File: config.mk
export PLATFORM = ihp-sg13g2
export DESIGN_NAME = config_frame_loader_flat
export DESIGN_NICKNAME = d
export VERILOG_FILES = /design/src/rtl/cfg_loader_pkg.sv /design/src/rtl/config_frame_loader_if.sv /design/src/rtl/cfg_shift_reg.sv /design/src/rtl/config_frame_loader.sv /design/src/flat_wrapper.sv
export SDC_FILE = /design/constraint.sdc
export NUM_CORES = 1
export LEC_CHECK = 0
export BUFFER_PORTS_ARGS = -buffer_cell sg13g2_buf_2
export CORE_MARGIN = 30
export CORE_UTILIZATION = 47
export DETAILED_ROUTE_END_ITERATION = 10
export PLACE_DENSITY = 0.81
export SYNTH_ARGS = -nofsm -noshare
export SYNTH_HDL_FRONTEND = slang
export SYNTH_SLANG_ARGS = --single-unit
File: constraint.sdc
create_clock -name prog_clk -period 0.85 [get_ports prog_clk]
set_input_delay 0.1275 -clock prog_clk [delete_from_list [all_inputs] [get_ports prog_clk]]
set_output_delay 0.1275 -clock prog_clk [all_outputs]
set_load 0.05 [all_outputs]
File: src/rtl/cfg_loader_pkg.sv
// cfg_loader_pkg
// Shared definitions for the configuration-frame loader: the loader FSM
// state encoding and the bit-counter width helper.
package cfg_loader_pkg;

  typedef enum logic [1:0] {
    IDLE   = 2'd0,
    SHIFT  = 2'd1,
    PARITY = 2'd2,
    COMMIT = 2'd3
  } state_t;

  // Counter must be able to hold the value n itself.
  function automatic int cnt_width(input int n);
    return $clog2(n + 1);
  endfunction

endpackage

File: src/rtl/config_frame_loader_if.sv
// config_frame_loader_if
// Serial configuration-chain bundle between a chain driver (master) and a
// frame loader (slave).
//   frame_start      master->slave  synchronous pulse, begins a new frame
//   ccff_head        master->slave  serial data/parity bit
//   ccff_valid       master->slave  qualifies ccff_head
//   ccff_tail        slave->master  bit shifted out of the chain end
//   ccff_tail_valid  slave->master  qualifies ccff_tail
interface config_frame_loader_if;
  logic frame_start;
  logic ccff_head;
  logic ccff_valid;
  logic ccff_tail;
  logic ccff_tail_valid;

  modport master (
    output frame_start, ccff_head, ccff_valid,
    input  ccff_tail, ccff_tail_valid
  );

  modport slave (
    input  frame_start, ccff_head, ccff_valid,
    output ccff_tail, ccff_tail_valid
  );
endinterface

File: src/rtl/cfg_shift_reg.sv
// cfg_shift_reg
// NUM_MEM-bit serial-in/parallel-out shift register with a running even
// parity of every bit shifted in since the last clear.
//   clk_i       programming clock
//   rst_ni      asynchronous active-low reset
//   clr_i       clears the running parity (frame start)
//   shift_en_i  shift sin_i into bit 0
//   sin_i       serial input
//   pout_o      parallel contents
//   msb_o       current MSB, i.e. the bit leaving the chain on this shift
//   par_o       XOR of all bits shifted in since clr_i
module cfg_shift_reg #(
  parameter int NUM_MEM = 16
) (
  input  logic               clk_i,
  input  logic               rst_ni,
  input  logic               clr_i,
  input  logic               shift_en_i,
  input  logic               sin_i,
  output logic [NUM_MEM-1:0] pout_o,
  output logic               msb_o,
  output logic               par_o
);

  logic [NUM_MEM-1:0] sr_q, sr_d;
  logic               par_q, par_d;

  // The register contents survive a clear; only the parity restarts.
  always_comb begin
    sr_d  = sr_q;
    par_d = par_q;
    if (clr_i) begin
      par_d = 1'b0;
    end else if (shift_en_i) begin
      sr_d  = {sr_q[NUM_MEM-2:0], sin_i};
      par_d = par_q ^ sin_i;
    end
  end

  always_ff @(posedge clk_i or negedge rst_ni) begin
    if (!rst_ni) begin
      sr_q  <= '0;
      par_q <= 1'b0;
    end else begin
      sr_q  <= sr_d;
      par_q <= par_d;
    end
  end

  assign pout_o = sr_q;
  assign msb_o  = sr_q[NUM_MEM-1];
  assign par_o  = par_q;

endmodule

File: src/rtl/config_frame_loader.sv
// config_frame_loader
// Loads a frame of NUM_MEM configuration bits plus one even-parity bit from
// the serial chain and, only when parity matches, commits the whole frame
// at once to complementary memory-bit outputs for mux-tree / LUT cells.
//   prog_clk   programming clock (rising edge)
//   pReset_n   asynchronous active-low reset
//   chain      serial chain bundle (frame_start, ccff_head/valid in;
//              ccff_tail/valid out for daisy-chaining)
//   mem_out    committed configuration bits
//   mem_outb   registered complement of mem_out
//   busy       frame in progress (SHIFT, PARITY, COMMIT)
//   cfg_done   one-cycle pulse after a successful commit
//   cfg_error  sticky parity failure, cleared by frame_start
module config_frame_loader
  import cfg_loader_pkg::*;
#(
  parameter int NUM_MEM = 16
) (
  input  logic                  prog_clk,
  input  logic                  pReset_n,
  config_frame_loader_if.slave  chain,
  output logic [NUM_MEM-1:0]    mem_out,
  output logic [NUM_MEM-1:0]    mem_outb,
  output logic                  busy,
  output logic                  cfg_done,
  output logic                  cfg_error
);

  localparam int             CW   = cnt_width(NUM_MEM);
  localparam logic [CW-1:0]  LAST = CW'(NUM_MEM - 1);

  state_t             state_q, state_d;
  logic [CW-1:0]      cnt_q, cnt_d;
  logic [NUM_MEM-1:0] mem_q, mem_d;
  logic [NUM_MEM-1:0] memb_q, memb_d;
  logic               tail_q, tail_d;
  logic               tailv_q, tailv_d;
  logic               busy_q, busy_d;
  logic               done_q, done_d;
  logic               err_q, err_d;

  logic               shift_en;
  logic [NUM_MEM-1:0] sr;
  logic               sr_msb;
  logic               sr_par;

  cfg_shift_reg #(.NUM_MEM(NUM_MEM)) u_sr (
    .clk_i      (prog_clk),
    .rst_ni     (pReset_n),
    .clr_i      (chain.frame_start),
    .shift_en_i (shift_en),
    .sin_i      (chain.ccff_head),
    .pout_o     (sr),
    .msb_o      (sr_msb),
    .par_o      (sr_par)
  );

  always_comb begin
    state_d  = state_q;
    cnt_d    = cnt_q;
    mem_d    = mem_q;
    memb_d   = memb_q;
    tail_d   = tail_q;
    tailv_d  = 1'b0;
    err_d    = err_q;
    shift_en = 1'b0;
    // COMMIT always completes, even when a new frame_start arrives with it.
    done_d   = (state_q == COMMIT);
    if (state_q == COMMIT) begin
      mem_d  = sr;
      memb_d = ~sr;
    end

    if (chain.frame_start) begin
      // Restart wins over any bit presented in the same cycle.
      state_d = SHIFT;
      cnt_d   = '0;
      err_d   = 1'b0;
    end else begin
      case (state_q)
        SHIFT: begin
          if (chain.ccff_valid) begin
            shift_en = 1'b1;
            cnt_d    = cnt_q + 1'b1;
            tail_d   = sr_msb;
            tailv_d  = 1'b1;
            if (cnt_q == LAST) state_d = PARITY;
          end
        end
        PARITY: begin
          if (chain.ccff_valid) begin
            if (chain.ccff_head == sr_par) begin
              state_d = COMMIT;
            end else begin
              err_d   = 1'b1;
              state_d = IDLE;
            end
          end
        end
        COMMIT:  state_d = IDLE;
        default: ;
      endcase
    end

    busy_d = (state_d != IDLE);
  end

  always_ff @(posedge prog_clk or negedge pReset_n) begin
    if (!pReset_n) begin
      state_q <= IDLE;
      cnt_q   <= '0;
      mem_q   <= '0;
      memb_q  <= '1;
      tail_q  <= 1'b0;
      tailv_q <= 1'b0;
      busy_q  <= 1'b0;
      done_q  <= 1'b0;
      err_q   <= 1'b0;
    end else begin
      state_q <= state_d;
      cnt_q   <= cnt_d;
      mem_q   <= mem_d;
      memb_q  <= memb_d;
      tail_q  <= tail_d;
      tailv_q <= tailv_d;
      busy_q  <= busy_d;
      done_q  <= done_d;
      err_q   <= err_d;
    end
  end

  assign mem_out               = mem_q;
  assign mem_outb              = memb_q;
  assign busy                  = busy_q;
  assign cfg_done              = done_q;
  assign cfg_error             = err_q;
  assign chain.ccff_tail       = tail_q;
  assign chain.ccff_tail_valid = tailv_q;

endmodule

File: src/flat_wrapper.sv
// flat-port wrapper written by rule: the top's interface ports become plain ports
module config_frame_loader_flat import cfg_loader_pkg::*;
#(
  parameter int NUM_MEM = 16
)
  (prog_clk, pReset_n, mem_out, mem_outb, busy, cfg_done, cfg_error, chain_frame_start, chain_ccff_head, chain_ccff_valid, chain_ccff_tail, chain_ccff_tail_valid);
  config_frame_loader_if chain_i ();
  input  logic prog_clk;
  input  logic pReset_n;
  output logic [NUM_MEM-1:0] mem_out;
  output logic [NUM_MEM-1:0] mem_outb;
  output logic busy;
  output logic cfg_done;
  output logic cfg_error;
  input wire logic [$bits(chain_i.frame_start)-1:0] chain_frame_start;
  input wire logic [$bits(chain_i.ccff_head)-1:0] chain_ccff_head;
  input wire logic [$bits(chain_i.ccff_valid)-1:0] chain_ccff_valid;
  output wire logic [$bits(chain_i.ccff_tail)-1:0] chain_ccff_tail;
  output wire logic [$bits(chain_i.ccff_tail_valid)-1:0] chain_ccff_tail_valid;
  assign chain_i.frame_start = chain_frame_start;
  assign chain_i.ccff_head = chain_ccff_head;
  assign chain_i.ccff_valid = chain_ccff_valid;
  assign chain_ccff_tail = chain_i.ccff_tail;
  assign chain_ccff_tail_valid = chain_i.ccff_tail_valid;
  config_frame_loader #(.NUM_MEM(NUM_MEM)) u_core (.prog_clk(prog_clk), .pReset_n(pReset_n), .chain(chain_i), .mem_out(mem_out), .mem_outb(mem_outb), .busy(busy), .cfg_done(cfg_done), .cfg_error(cfg_error));
endmodule
# == Word-level counts from Yosys, hierarchy flattened ==
# Cells that the tools add are included.
# op_classes
magnitude_cmp,0
reduce_logical,9
n_eq_ne,6
muxes,18
n_div,0
n_bitwise,3
shift,0
n_mul,0
addsub,1
# ops
operator,n
NOT 16 bit,1
two-way mux 5 bit,3
two-way mux 2 bit,5
nonzero test 2 bit,5
two-way mux 1 bit,9
one-hot mux 2 bit (3 select lines),1
AND reduction 3 bit,2
adder 5 x 1 -> 5 bit (second input constant),1
== test 5 x 4 -> 1 bit (second input constant),1
== test 2 bit (second input constant),2
AND reduction 2 bit,2
== test 2 x 1 -> 1 bit (second input constant),1
inequality test 2 bit (second input constant),1
== test 1 bit,1
NOT 1 bit,1
XOR 1 bit,1
# totals
mem_count,0
latch_bits,0
ram_bits,0
register_bits,61
mem_bits_ro,0
in_bits,5
word_cells,48

# == Logic depth before layout (Yosys ltp) ==
# depth
word_depth,6
mapped_depth,6
ltp_nobuf,3

# == Hierarchy ==
# Synthesis repeated with hierarchy kept, for this count alone.
# hier_totals
hier_cells,177
hier_area_um2,4561.4
# by_module_without_submodules
mod,seq_area_each_um2,cells_per_inst,n_inst,area_each_um2
config_frame_loader,2155.5,136,1,3296.8
cfg_shift_reg,832.8,41,1,1264.6

# == Worst setup path before layout ==
# No wires, ideal clock.
# synth_path
path_type,register to register
startpoint,reg u_core.state_q[0]
endpoint,"reg u_core.u_sr.sr_q[10], in the netlist u_core.u_sr.pout_o[10]"
t_required_ns,0.728
path_buffers,2
stages_incl_launch_ff,6
arrival_ns,0.796
setup_ns,0.122
synth_period_minus_slack_ns,0.918
slack_ns,-0.068
cell_sequence,dfrbpq_1 nor2b_2 and3_1 buf_8 buf_16 mux2_1
# synth_between
elab_chain_len,4
# synth_rtl
item,line,text
"start, declared",config_frame_loader.sv:32,"state_t state_q, state_d;"
"start signal, assigned",config_frame_loader.sv:120,state_q <= state_d;
== test 2 x 1 -> 1 bit,config_frame_loader.sv:80,case (state_q)
two-way mux 1 bit,config_frame_loader.sv:80,
two-way mux 1 bit,config_frame_loader.sv:74,if (chain.frame_start) begin
named net u_core.shift_en,config_frame_loader.sv:42,logic shift_en;
AND reduction 2 bit (no source line),n/a,
"end signal, assigned",cfg_shift_reg.sv:45,sr_q <= sr_d;
"end, declared",cfg_shift_reg.sv:25,"logic [NUM_MEM-1:0] sr_q, sr_d;"
# The timed path passes the listed nets, and every way through them passes these cells.
# A chain may end at the register's enable or synchronous reset.

# == Worst setup path in the final report ==
# layout_path
startpoint,reg u_core.state_q[0]
endpoint,"reg u_core.u_sr.sr_q[8], in the netlist u_core.u_sr.pout_o[8]"
# layout_between
elab_chain_len,4
# layout_rtl
item,line
== test 2 x 1 -> 1 bit,config_frame_loader.sv:80
two-way mux 1 bit,config_frame_loader.sv:80
two-way mux 1 bit,config_frame_loader.sv:74
AND reduction 2 bit (no source line),n/a
# No other way between the ends.

==> summary.txt <==
Run status
  – Status: finished with violations
  – Violated checks: max-fanout violations, negative setup slack

Power and ir drop
  – Switching Share: 16.1%
  – Switching power total: 1.18 mW
  – Cell Int Power: 6.11 mW
  – Worst vdd ir: 9810 uV
  – Clk pwr share: 33.2%
  – Sequential share of power: 62.1%
  – Comb power frac: 4.7%
  – P_leak: 263 nW
  – Overall Power: 7.29 mW
  – PD cells: 1260 mW/mm^2

Timing
  – Max frequency: 1130 MHz
  – Slew Limit Headroom: 92.7%
  – Period minus WS final: 0.885 ns
  – RSZ-0062 raised after global routing: yes
  – Worst-Margin Slew: 0.183 ns
  – Setup violators final: 20
  – Max-fanout violation count: 1
  – Final-report max-slew violation count: 0
  – Clk_skew: 0.00329 ns
  – Final Cycle Share: 104%
  – Fin. Hold Viols: 0
  – Final worst slack: -0.0347 ns

Yosys
  – Ranking of synthesized cells by area: dfrbpq_1 66%, mux2_1 20%, inv_1 2.8%, a21oi_1 1.4%, o21ai_1 1.4%
  – Post-Syn Instances: 177
  – Synth top area share: 66.4%
  – Area leader, netlist: dfrbpq_1
  – Mean Syn Cell Area: 25.4 um^2
  – Mapped cell area: 0.00450 mm^2
  – Post-synth cell types: 22
  – Syn Nets: 182
  – Yosys Warn Count: 1
  – Seq/Total Area, Yosys: 66.4%
  – Synth Register Bits: 61

Job
  – Max_cap viols: 0

Die
  – Core Area: 0.00921 mm^2
  – Chip width: 158 um
  – Initial core utilization: 48.9%
  – # rows: 25
  – Die area: 0.0249 mm^2
  – Die height: 158 um
  – Well Taps: 0
  – I/O Pins: 42

Detailed routing
  – WL/cell: 25.8 um
  – Antenna viol nets, final: 0
  – Routed wire length: 7.14 mm
  – DRC Markers: 0
  – Vias/cell: 5.36
  – DRT Pass-1 Iters: 4
  – Via count: 1485
  – First DRT Iteration DRCs: 76

Global route
  – First-pass GRT wire length: 11.0 mm
  – Metal3 Usage GRT: 6.96%
  – Grt total ovfl: 0
  – Metal4 GRT Util: 0%
  – Largest net degree at the start of global routing: 17
  – Initial antenna violation count: 0
  – GR Util Metal2: 10.3%
  – GRT Total Usage: 4.22%
  – Vias in the first global route: 1677
  – Grt peak-use layer: Metal2

Setup path
  – Data required, critical path: 1.05 ns
  – Critical Path Fanout Max: 4
  – Endpoint class of the critical path: flip-flop
  – Kind of critical path: flip-flop to flip-flop
  – Critical path startpoint category: flip-flop
  – Worst EP arrival: 1.09 ns

Clocking
  – Reg clk slew, reported paths: 0.03 ns
  – TritonCTS buffer count: 17
  – Root buffer cell: buf_4
  – Worst-skew pair later-pin latency: 0.32 ns
  – Clock sinks: 61
  – CTS tree: built
  – Max Root-Sink Buffers: 2
  – H-tree Lvls: 4
  – CTS hold repair buffers: 0

Placed design
  – IO buf count: 41
  – GP Congestion: 0.502
  – Post-DP HPWL: 5.33 mm

Final layout
  – Area growth from synthesis to layout: 28.6%
  – Most frequent cells in the layout: 60 x dfrbpq_1, 49 x mux2_1, 33 x buf_2
  – Ant. Diodes: 0
  – Layout cell share with drive strength beyond 1: 30.0%
  – Fin nets: 269
  – Fill cells: 423
  – Final core occ: 62.9%
  – Commonest non-fill, non-tap cell in the layout: dfrbpq_1

Worst hold path
  – Worst Hold Class: input port to flip-flop
-- synthesized netlist by cell type (all sizes together) --
cell    number
nor2         2
nand3b       3
nor2b        1
xnor2        1
buf          7
or3          4
and3         1
a21oi        7
o21ai        7
nand2b       2
nand2        3
mux2        49
a21o         1
xor2         1
nand3        1
nand4        3
dfrbpq      61
inv         23
-- critical path: stages (launching register included) --
cell and delay [ns]:
dfrbpq_2 0.19, nor2b_2 0.11, and3_2 0.18, buf_2 0.11, mux2_1 0.16
-- path summary, 6_finish.rpt --
path | start | end | slack, ns | cells after the start
max in group asynchronous | pReset_n | u_core.mem_outb[2]$_DFFE_PN1P_ | 0.52 | 3
min in group asynchronous | pReset_n | u_core.mem_outb[10]$_DFFE_PN1P_ | 0.05 | 1
hold reg to reg | u_core.cfg_error$_DFFE_PN0P_ | u_core.cfg_error$_DFFE_PN0P_ | 0.29 | 2
hold / removal | chain_ccff_head | u_core.u_sr.pout_o[0]$_DFFE_PN0P_ | 0.02 | 2
setup / recovery | u_core.state_q[0]$_DFF_PN0_ | u_core.u_sr.pout_o[8]$_DFFE_PN0P_ | -0.03 | 4
setup reg to reg | u_core.state_q[0]$_DFF_PN0_ | u_core.u_sr.pout_o[8]$_DFFE_PN0P_ | -0.03 | 4
-- timing repair --
item	CTS	global route
setup buffers	3	0
endpoints found under the setup margin	19	57
gates resized for setup	7	24
pin swaps	3	3
-- routing by layer --
layer | vias up | wire length [um] | share of wire (%)
Metal5 | - | 0 | 0
Metal4 | 0 | 13 | 0.18
Metal3 | 6 | 3200 | 45
Metal2 | 645 | 3930 | 55
Metal1 | 834 | - | -
-- registers in the layout, summed over array words and instances, names as in the netlist --
signal	flops
u_core.cnt_q	5
u_core.u_sr.par_o	1
u_core.busy	1
u_core.u_sr.pout_o	16
u_core.chain.ccff_tail	1
u_core.cfg_done	1
u_core.mem_out	16
u_core.cfg_error	1
u_core.chain.ccff_tail_valid	1
u_core.mem_outb	16
u_core.state_q	2
-- power groups by stage --
stage          clock, mW  sequential, mW  combinational, mW
4_1_cts             2.47            4.53              0.344
3_5_place_dp           0            4.57              0.328
6_report            2.42            4.52              0.345
2_1_floorplan          0            4.50              0.223
5_1_grt             2.62            4.55              0.376
3_3_place_gp           0            4.56              0.315
-- cell type report --
| type | instances | area [um^2] | area share (%) |
|---|---|---|---|
| Timing Repair Buffer | 75 | 898 | 15.5 |
| Inverter | 23 | 125 | 2.16 |
| Clock inverter | 3 | 16.3 | 0.282 |
| Clock buffer | 29 | 479 | 8.28 |
| Multi-Input combinational cell | 86 | 1280 | 22.1 |
| Sequential cell | 61 | 2990 | 51.7 |
-- cell families after synthesis --
logic type / share of synthesized area, %
xor+xnor: 0.645
buf+inv: 5.40
compound gates: 3.10
mux: 19.8
simple gates: 4.68
flops: 66.4
-- metrics by stage --
stage	setup TNS, ns	std cells	instance area (um^2)	setup slack (ns)	hold slack [ns]
floorplan	-0.383	177	4500	-0.0426	0.225
global placement	-0.163	242	5090	-0.0184	0.281
detailed placement	-0.469	242	5090	-0.0388	0.281
CTS	-0.00628	277	5640	-0.00323	0.0166
global route	-1.19	277	5790	-0.0756	0.0144
finish	-0.285	277	5790	-0.0347	0.0246
Power figures use the tool's default switching activity.
